**config.mk**
```make
export PLATFORM = ihp-sg13g2
export DESIGN_NAME = alight_frame_controller
export DESIGN_NICKNAME = d
export VERILOG_FILES = /design/src/rtl/haze_pkg.sv /design/src/rtl/alight_pos_counter.sv /design/src/rtl/alight_frame_controller.sv
export SDC_FILE = /design/constraint.sdc
export NUM_CORES = 1
export LEC_CHECK = 0
export ABC_AREA = 1
export BUFFER_PORTS_ARGS = -buffer_cell sg13g2_buf_2
export CAP_MARGIN = 20
export CORE_ASPECT_RATIO = 2
export CORE_UTILIZATION = 51
export CTS_CLUSTER_DIAMETER = 60
export CTS_CLUSTER_SIZE = 8
export DETAILED_ROUTE_END_ITERATION = 10
export PLACE_DENSITY = 0.84
export SYNTH_ARGS = -nofsm -noshare
export SYNTH_HDL_FRONTEND = slang
export SYNTH_SLANG_ARGS = --single-unit
```
**constraint.sdc**
```tcl
create_clock -name clock -period 1.8 [get_ports clock]
set_input_delay 0.36 -clock clock [delete_from_list [all_inputs] [get_ports clock]]
set_output_delay 0.36 -clock clock [all_outputs]
set_load 0.03 [all_outputs]
```
**src/rtl/haze_pkg.sv**
```systemverilog
// Shared types and defaults for the haze-removal frame controllers,
// line buffers and window generator.
package haze_pkg;

  localparam int PIX_W     = 8;
  localparam int DEF_IMG_W = 320;
  localparam int DEF_IMG_H = 240;

  typedef enum logic [1:0] {
    IDLE    = 2'd0,
    SCAN    = 2'd1,
    DRAIN   = 2'd2,
    PUBLISH = 2'd3
  } fsm_state_e;

endpackage

```
**src/rtl/alight_pos_counter.sv**
```systemverilog
// Raster col/row tracker for a 3x3 window stream: flags complete windows
// and the last pixel of the frame.
module alight_pos_counter import haze_pkg::*; #(
  parameter int IMG_W = DEF_IMG_W,
  parameter int IMG_H = DEF_IMG_H
) (
  input  logic clock_i,
  input  logic reset_i,
  input  logic clear_i,
  input  logic start_i,
  input  logic adv_i,
  output logic win_o,
  output logic last_o
);

  localparam int CW = $clog2(IMG_W);
  localparam int RW = $clog2(IMG_H);
  localparam logic [CW-1:0] COL_LAST = CW'(IMG_W - 1);
  localparam logic [RW-1:0] ROW_LAST = RW'(IMG_H - 1);

  logic [CW-1:0] col_q, col_d;
  logic [RW-1:0] row_q, row_d;

  // start consumes pixel (0,0) itself, so the next position is (1,0)
  always_comb begin
    col_d = col_q;
    row_d = row_q;
    if (start_i) begin
      col_d = CW'(1);
      row_d = '0;
    end else if (adv_i) begin
      if (col_q == COL_LAST) begin
        col_d = '0;
        row_d = (row_q == ROW_LAST) ? '0 : row_q + RW'(1);
      end else begin
        col_d = col_q + CW'(1);
      end
    end else if (clear_i) begin
      col_d = '0;
      row_d = '0;
    end
  end

  always_ff @(posedge clock_i or posedge reset_i) begin
    if (reset_i) begin
      col_q <= '0;
      row_q <= '0;
    end else begin
      col_q <= col_d;
      row_q <= row_d;
    end
  end

  assign win_o  = (col_q >= CW'(2)) && (row_q >= RW'(2));
  assign last_o = (col_q == COL_LAST) && (row_q == ROW_LAST);

endmodule

```
**src/rtl/alight_frame_controller.sv**
```systemverilog
// Frame sequencer for the atmospheric-light estimators: gates est_enable,
// waits out the estimator pipeline and publishes held Ar/Ag/Ab.
//
// state   | meaning
// IDLE    | waiting for sof with a valid pixel
// SCAN    | accepting pixels of the current frame
// DRAIN   | last pixel taken, waiting EST_LATENCY cycles
// PUBLISH | capture estimator outputs; next frame may start here
module alight_frame_controller import haze_pkg::*; #(
  parameter int IMG_W       = DEF_IMG_W,
  parameter int IMG_H       = DEF_IMG_H,
  parameter int EST_LATENCY = 2
) (
  input  logic             clock,
  input  logic             reset,
  input  logic             sof,
  input  logic             pix_valid,
  input  logic [PIX_W-1:0] est_Ar,
  input  logic [PIX_W-1:0] est_Ag,
  input  logic [PIX_W-1:0] est_Ab,
  output logic             est_enable,
  output logic [PIX_W-1:0] Ar,
  output logic [PIX_W-1:0] Ag,
  output logic [PIX_W-1:0] Ab,
  output logic             a_valid,
  output logic             busy,
  output logic             frame_err
);

  localparam int DW = $clog2(EST_LATENCY + 1);
  localparam logic [DW-1:0] DRAIN_LAST = DW'(EST_LATENCY - 1);

  fsm_state_e state_q, state_d;
  logic [DW-1:0] drain_q, drain_d;

  logic start_acc, adv_acc, win, last;
  logic est_enable_d, frame_err_d, publish;

  logic             est_enable_q, a_valid_q, frame_err_q;
  logic [PIX_W-1:0] ar_q, ag_q, ab_q;

  alight_pos_counter #(
    .IMG_W (IMG_W),
    .IMG_H (IMG_H)
  ) u_pos (
    .clock_i (clock),
    .reset_i (reset),
    .clear_i (sof),
    .start_i (start_acc),
    .adv_i   (adv_acc),
    .win_o   (win),
    .last_o  (last)
  );

  always_ff @(posedge clock or posedge reset) begin
    if (reset) begin
      state_q <= IDLE;
      drain_q <= '0;
    end else begin
      state_q <= state_d;
      drain_q <= drain_d;
    end
  end

  // sof always restarts: it aborts SCAN/DRAIN and chains directly after PUBLISH
  always_comb begin
    state_d = state_q;
    case (state_q)
      IDLE, PUBLISH: state_d = (sof && pix_valid) ? SCAN : IDLE;
      SCAN: begin
        if (sof)                    state_d = pix_valid ? SCAN : IDLE;
        else if (pix_valid && last) state_d = DRAIN;
      end
      DRAIN: begin
        if (sof)                          state_d = pix_valid ? SCAN : IDLE;
        else if (drain_q == DRAIN_LAST)   state_d = PUBLISH;
      end
      default: state_d = IDLE;
    endcase
  end

  always_comb begin
    start_acc    = sof && pix_valid;
    adv_acc      = (state_q == SCAN) && pix_valid && !sof;
    est_enable_d = adv_acc && win;
    frame_err_d  = sof && ((state_q == SCAN) || (state_q == DRAIN));
    publish      = (state_q == PUBLISH);
    drain_d      = (state_q == DRAIN) ? drain_q + DW'(1) : '0;
  end

  always_ff @(posedge clock or posedge reset) begin
    if (reset) begin
      est_enable_q <= 1'b0;
      a_valid_q    <= 1'b0;
      frame_err_q  <= 1'b0;
      ar_q         <= '0;
      ag_q         <= '0;
      ab_q         <= '0;
    end else begin
      est_enable_q <= est_enable_d;
      a_valid_q    <= publish;
      frame_err_q  <= frame_err_d;
      if (publish) begin
        ar_q <= est_Ar;
        ag_q <= est_Ag;
        ab_q <= est_Ab;
      end
    end
  end

  assign est_enable = est_enable_q;
  assign a_valid    = a_valid_q;
  assign frame_err  = frame_err_q;
  assign Ar         = ar_q;
  assign Ag         = ag_q;
  assign Ab         = ab_q;
  assign busy       = (state_q != IDLE);

endmodule
```
Word level (Yosys, flattened, before mapping)
Index checks and enable logic that the tools add are counted.

word-level totals
  bits in read-only memories = 0
  bits in registers = 48
  latch bits = 0
  memories kept = 0
  logic and storage cells = 57
  memory bits (writable) = 0
  output and inout bits = 28
  input bits = 28

operators by class
  equal/unequal tests = 9
  multiply operators = 0
  div/mod/pow operators = 0
  reduce and logical (&&, ||, !) cells = 16
  shift-type cells = 0
  add/subtract/negate cells = 3
  bitwise logic cells = 0
  muxes and demuxes = 17
  $lt $le $gt $ge = 2

operators with widths
  cell                                                                     count
  8-bit two-way mux                                                        5
  9-bit two-way mux                                                        4
  2-bit two-way mux                                                        5
  9-bit by 1-bit adder with 9-bit output, second input constant            1
  9-bit equality test, second input constant                               1
  9-bit by 2-bit >= comparator with 1-bit output, second input constant    1
  8-bit by 1-bit adder with 8-bit output, second input constant            1
  8-bit equality test, second input constant                               1
  8-bit by 2-bit >= comparator with 1-bit output, second input constant    1
  1-bit logical AND                                                        8
  3-bit inequality test, second input constant                             2
  2-bit one-hot mux with 3 select lines                                    1
  2-bit by 1-bit equality test with 1-bit output, second input constant    2
  2-bit equality test, second input constant                               2
  2-bit AND reduction                                                      2
  3-bit by 2-bit inequality test with 1-bit output, second input constant  1
  3-bit nonzero test                                                       1
  2-bit by 1-bit adder with 2-bit output, second input constant            1
  2-bit zero test                                                          1
  1-bit two-way mux                                                        2
  2-bit nonzero test                                                       1
  2-bit OR reduction                                                       1
  1-bit zero test                                                          1
  1-bit logical OR                                                         1

Logic depth before layout (Yosys ltp)
Gate-level depths: netlist (run 1).

  depth after elaboration = 6
  mapped depth = 8
  mapped depth without buffers = 8

Cells and area by module
Synthesis (run 1) repeated with hierarchy kept, for this count alone.

second synthesis, totals
  cells, all modules = 209
  area, all modules = 4026.1 um^2

modules (own cells, without submodules)
  module                   area each (um^2)  cells an instance  times used  seq. area each (um^2)
  alight_frame_controller  2293.4            85                 1           1518.7
  alight_pos_counter       1732.7            124                1           832.8

Worst setup path after synthesis (run 1)
OpenSTA, ideal clock, no wires.

  path kind = input-to-reg
  from = input sof
  to = register u_pos.row_q[6]
  stages on the path = 8
  arrival time = 1.041 ns
  required time = 1.682 ns
  library setup time = 0.118 ns
  path buffers = 1
  slack = 0.641 ns
  cells stage by stage = inv_4 -> nand3_1 -> nor2_2 -> nand4_1 -> nand2_2 -> buf_8 -> nand3_1 -> nand2_1

on the way
  cells in the longest elaborated chain, start to end = 4
  elaborated cells on any way between the ends = 8
  classes of those cells = eq/ne: 1; mux: 2; reduce/logical: 5

ends and longest elaborated chain
  element                                                                                   line                           RTL
  start: declaration                                                                        alight_frame_controller.sv:16  input logic sof,
  1-bit zero test                                                                           alight_frame_controller.sv:84  adv_acc = (state_q == SCAN) && pix_valid && !sof;
  1-bit logical AND                                                                         alight_frame_controller.sv:84
  3-bit by 2-bit inequality test with 1-bit output (no line), or another cell as far along  --
  2-bit AND reduction (no line) or 8-bit two-way mux (tied branches)                        --
  end signal: assignment                                                                    alight_pos_counter.sv:50       row_q <= row_d;
  end: declaration                                                                          alight_pos_counter.sv:22       logic [RW-1:0] row_q, row_d;

Parallel ways exist; a longest one is shown, timed or not.
A chain may end at the register's enable or synchronous reset.

Worst setup path in the final report (run 1)
  from = register u_pos.col_q[0]
  to = register state_q[1]

on the way
  cells in the longest elaborated chain, start to end = 5

ends and longest elaborated chain
  element                          line                           RTL
  start: declaration               alight_pos_counter.sv:21       logic [CW-1:0] col_q, col_d;
  start signal: assignment         alight_pos_counter.sv:49       col_q <= col_d;
  9-bit equality test              alight_pos_counter.sv:55       assign last_o = (col_q == COL_LAST) && (row_q == ROW_LAST);
  1-bit logical AND                alight_pos_counter.sv:55
  1-bit logical AND                alight_frame_controller.sv:72  else if (pix_valid && last) state_d = DRAIN;
  3-bit inequality test (no line)  --
  2-bit AND reduction (no line)    --
  end signal: assignment           alight_frame_controller.sv:60  state_q <= state_d;
  end: declaration                 alight_frame_controller.sv:33  fsm_state_e state_q, state_d;

No other way between the ends.

==> metrics.md, run 1 <==
| Metric | Value |
|---|---|
| Status | completed |
| Post-synth cell types | 25 |
| DRT iter0 DRCs | 73 |
| Post-Route Utilization | 61.92% |
| Most frequent cells in the layout | buf_2, dfrbpq_1, mux2_1, inv_1, nand2_1 |
| 1st-pass router iterations | 4 |
| Hold Fails Final Rpt | 0 |
| Commonest non-fill, non-tap cell in the layout | buf_2 |
| Post-Place Cells | 272 |
| Top delay family on crit path | simple AND/OR/NAND/NOR gates |
| Slowest CP cell | nor2b_1 |
| WP data required | 1910 ps |
| Startpoint Class | flip-flop |
| Cell Pwr Density | 666.9 nW/um2 |
| Achievable clock frequency | 761.9 MHz |
| Layout cell share with drive strength beyond 1 | 26.69% |
| CP Data Arrival Time | 1420 ps |
| # rows | 32 |
| Setup Viol. Count Final | 0 |
| Post-Syn Nets | 236 |
| Gr usage total | 6.504% |
| Worst min path class | flip-flop to flip-flop |
| Core area | 7490 um2 |
| CTS Buf Count | 9 |
| Post-CTS setup buffer count | 0 |
| CP max FO | 3 |
| Number of synthesized register bits | 48 |
| Critical path cell sequence | nand2_1 > nor3_1 > nand3_1 > nor2b_1 > nand3_1 > nand2b_1 > and2_1 |
| Hold Buf Count CTS | 0 |
| CTS resizes | 0 |
| CTS tree | done |
| Ys flop type | dfrbpq_1 |
| Setup Crit Path Kind | flip-flop to flip-flop |
| Multi-input logic area | 1395 um2 |
| Avg WL per Cell | 24.74 um |
| Gr ovfl total | 0 |
| Die Area | 15490 um2 |
| Crit. End Element | flip-flop |
| Clk Latency, worst-skew pair | 230 ps |
| Top cell type by total area after synthesis | dfrbpq_1 |
| Cell repeated most along the worst path | nand3_1 |
| Min Tclk post-route | 1312 ps |
| # DRC | 0 |
| Top cell type's share of synthesized area | 59.61% |
| Post-DP Area | 4507 um2 |
| Reg area | 2351 um2 |
| IO Pins | 56 |
| Worst IR Drop VDD | 2795 uV |
| Chip Width | 97.19 um |
| Leak | 205.4 nW |
| Post-route non-filler standard cell count | 281 |
| Crit path buf inv count | 0 |
| Post-DP HPWL | 5.662 mm |
| Netlist Area Pre-Place | 3945 um2 |
| # diodes | 0 |
| Total clock sinks | 48 |
| Number of global-route vias before repair | 1638 |
| DRT Metal2 WL | 3.982 mm |
| Mapped Cells | 208 |
| Slowest stage delay, CP | 210 ps |
| Tapcell count | 0 |
| Post-Route Setup TNS | 0 ps |
| Largest net degree at the start of global routing | 9 |
| Fin. max-slew vios | 0 |
| Worst slack, placed | 367.6 ps |
| Tcrit/Tclk final | 72.92% |
| Post-route cell area | 4638 um2 |
| Clock transition at path regs | 40 ps |
| Routed wl Metal4 | 196 um |
| Slew HR | 89.27% |
| Crit path setup slack, layout | 487.5 ps |
| Height of the die | 159.4 um |
| Metal3 WL | 2.773 mm |
| Initial antenna violation count | 0 |
| First-pass GRT wire length | 11.04 mm |
| I/O Buffers | 55 |
| Yosys warnings | 1 |
| Synth area leaders | dfrbpq_1, mux2_1, nand3_1 |
| Max-fanout violation count | 0 |
| Max-Cap Viols | 0 |
| Number of H-tree levels | 3 |
| Final Power | 3.093 mW |
| CTS Root Cell | buf_4 |
| Syn-to-layout area delta | 17.57% |
| Vias | 1653 |
| Final nets | 311 |
| Antenna-violating nets left | 0 |
| Tightest Pin Transition | 269.0 ps |
| Initial Util | 52.66% |
| Placer Congestion | 0.4655 |
| Hold_ws | 294.0 ps |
| RSZ-0062 raised after global routing | no |
| Seq/Total Area, Yosys | 59.61% |
| Fin Clk Skew | 5.732 ps |
| Syn avg cell area | 18.96 um2 |
| Via/cell ratio | 5.883 |
| Filler cells | 381 |
| Clk buf depth | 2 |
| Routed WL | 6.952 mm |
[state kept, by name, indices dropped and copies added, names as in the netlist]
signal and count:
Ab 8, a_valid 1, u_pos.row_q 8, u_pos.col_q 9, Ag 8, Ar 8
est_enable 1, state_q 2, drain_q 2, frame_err 1
[final timing paths]
check / from / endpoint / slack [ps] / cells after the start
max: u_pos.col_q[0] / state_q[1] / 490 / 7
min: drain_q[0] / drain_q[0] / 290 / 1
max reg2reg: u_pos.col_q[0] / state_q[1] / 490 / 7
min reg2reg: drain_q[0] / drain_q[0] / 290 / 1
max in group asynchronous: reset / state_q[1] / 940 / 4
min in group asynchronous: reset / u_pos.row_q[3] / 480 / 2
[per-layer routing]
layer	track usage, %	part of all wire, %	up-vias
Metal1	-	-	882
Metal2	18.29	57	741
Metal3	8.807	40	30
Metal4	0	2.8	0
Metal5	0	0	-
[cell usage after synthesis (all sizes together), types with 3 or more instances]
| library cell | n |
|---|---|
| xnor2 | 5 |
| inv | 25 |
| nand3b | 3 |
| mux2 | 24 |
| nor2 | 15 |
| buf | 5 |
| nor3 | 7 |
| nand4 | 4 |
| and2 | 3 |
| o21ai | 9 |
| dfrbpq | 48 |
| nand3 | 19 |
| a21oi | 9 |
| nand2 | 23 |
| nand2b | 3 |
[cell families after synthesis]
| kind of cell | share of synthesized area [%] |
|---|---|
| flops | 59.61 |
| mux | 11.04 |
| buf+inv | 5.014 |
| compound gates | 4.690 |
| simple gates | 17.80 |
| xor+xnor | 1.840 |
[power by group]
| part | internal, mW | total [mW] | switching (mW) |
|---|---|---|---|
| logic | 0.322 | 0.774 | 0.452 |
| registers | 1.83 | 1.92 | 0.0920 |
| clock network | 0.184 | 0.395 | 0.211 |
[cell type report]
class / instances / area share, %
timing repair buffer: 69 / 13.30
inverter: 25 / 3.091
multi-input combinational: 130 / 30.09
sequential: 48 / 50.70
clock buffer: 9 / 2.817
[worst register-to-register path: cells and delay by family (launching register included)]
family,cells,stage delay (ps)
flops,1,200
simple gates,7,1000
Power figures use the tool's default switching activity.
==> run 2, diff against run 1 <==
==> constraint.sdc (replaced) <==
create_clock -name clock -period 1.35 [get_ports clock]
set_input_delay 0.27 -clock clock [delete_from_list [all_inputs] [get_ports clock]]
set_output_delay 0.27 -clock clock [all_outputs]
set_load 0.03 [all_outputs]
==> metrics.md, run 2 (synthesis results as in run 1) <==
| Metric | Value |
|---|---|
| Clk Latency, worst-skew pair | 220 ps |
| CTS Buf Count | 9 |
| DRT iter0 DRCs | 130 |
| Fin. max-slew vios | 0 |
| Final Power | 4.110 mW |
| WHS Endpoint | Ag[4] |
| Post-DP HPWL | 5.639 mm |
| Worst IR Drop VDD | 8814 uV |
| Core area | 7490 um2 |
| Hold Buf Count CTS | 0 |
| Die Area | 15490 um2 |
| Setup Viol. Count Final | 0 |
| Reg2reg start | u_pos.col_q[1] |
| # rows | 32 |
| Reg2reg end | u_pos.row_q[5] |
| CP Data Arrival Time | 1260 ps |
| CP max FO | 8 |
| RSZ-0062 raised after global routing | no |
| Clk buf depth | 2 |
| R2r worst-path depth | 7 |
| Setup Crit Path Kind | flip-flop to flip-flop |
| Clock transition at path regs | 40 ps |
| Max reg flops | 9 |
| Initial Util | 52.66% |
| Status | completed |
| Post-Route Setup TNS | 0 ps |
| Chip Width | 97.19 um |
| Max-Cap Viols | 0 |
| Worst Hold Launch | est_Ag[4] |
| Commonest non-fill, non-tap cell in the layout | buf_2 |
| Final nets | 315 |
| Cell Pwr Density | 875.3 nW/um2 |
| Number of H-tree levels | 3 |
| I/O Buffers | 55 |
| Layout cell share with drive strength beyond 1 | 26.32% |
| CTS tree | done |
| CTS Root Cell | buf_4 |
| WP data required | 1440 ps |
| Tapcell count | 0 |
| Via/cell ratio | 5.747 |
| Height of the die | 159.4 um |
| Number of global-route vias before repair | 1672 |
| Leak | 202.5 nW |
| Achievable clock frequency | 853.8 MHz |
| Reg with most FFs | u_pos.col_q |
| Max-fanout violation count | 0 |
| Placer Congestion | 0.4693 |
| Hold Fails Final Rpt | 0 |
| Startpoint Class | flip-flop |
| Avg WL per Cell | 24.28 um |
| IO Pins | 56 |
| Tcrit/Tclk final | 86.76% |
| Vias | 1638 |
| Worst Hold Depth | 2 |
| # diodes | 0 |
| First-pass GRT wire length | 11.15 mm |
| # DRC | 0 |
| Crit. End Element | flip-flop |
| Slew HR | 89.24% |
| Fin Clk Skew | 4.195 ps |
| Most frequent cells in the layout | buf_2, dfrbpq_1, mux2_1, inv_1, nand2_1 |
| Total clock sinks | 48 |
| CTS resizes | 0 |
| Worst min path class | input pin to flip-flop |
| Min Tclk post-route | 1171 ps |
| Largest net degree at the start of global routing | 9 |
| Tightest Pin Transition | 269.7 ps |
| Syn-to-layout area delta | 19.04% |
| Initial antenna violation count | 0 |
| 1st-pass router iterations | 4 |
| Worst R2R Setup Slack | 180 ps |
| Post-CTS setup buffer count | 0 |
| Gr usage total | 6.660% |
| Gr ovfl total | 0 |
| Antenna-violating nets left | 0 |
| Routed WL | 6.920 mm |
## run 2: cell count changes in the layout (fill, tap and decap cells not counted), sizes merged
cell  delta
buf      +4
## run 2: worst max path at each step
stage                           to           start  cells after the start  slack [ps]
floorplan                    Ab[0]           reset                      1          30
CTS                 u_pos.row_q[5]  u_pos.col_q[1]                      7         180
finish              u_pos.row_q[5]  u_pos.col_q[1]                      7         180
global route            state_q[1]  u_pos.col_q[0]                      7          30
global placement    u_pos.col_q[3]             sof                      9         160
detailed placement  u_pos.row_q[5]             sof                      9         110
## run 2: metrics by stage
| step | hold slack (ps) | setup slack [ps] | util [%] | area, um2 | instances |
|---|---|---|---|---|---|
| finish | 238.9 | 178.8 | 62.69 | 4696 | 285 |
| global route | 208.5 | 26.09 | 62.69 | 4696 | 285 |
| CTS | 226.6 | 175.6 | 62.69 | 4696 | 285 |
| detailed placement | 285.6 | 106.6 | 60.95 | 4565 | 276 |
| global placement | 272.9 | 156.9 | 60.95 | 4565 | 276 |
| floorplan | 259.9 | 33.20 | - | 3945 | 208 |
## run 2: layer usage
layer / track usage (%) / wire, um
Metal2: 18.81 / 4023
Metal3: 8.950 / 2722
Metal4: 0 / 175
Metal5: 0 / 0
## run 2: cell type report
type | instances | area [um2]
inverters | 25 | 143.3
flip-flops and latches | 48 | 2351
fillers | 385 | 2794
multi-input cells | 130 | 1395
repair buffers | 73 | 675.0
clock buffers | 9 | 130.6
## run 2: worst max-delay path: stages (launching register included)
cell and delay, ps:
dfrbpq_1 200, nand3_1 170, nor3_2 140, nand4_1 170
nand2_2 120, buf_1 140, nand2_1 70, o21ai_1 40
## run 2: power breakdown
group          internal (mW)  switching [mW]
Sequential              2.44           0.118
Combinational          0.434           0.592
Clock                  0.245           0.278
Total                   3.12           0.988
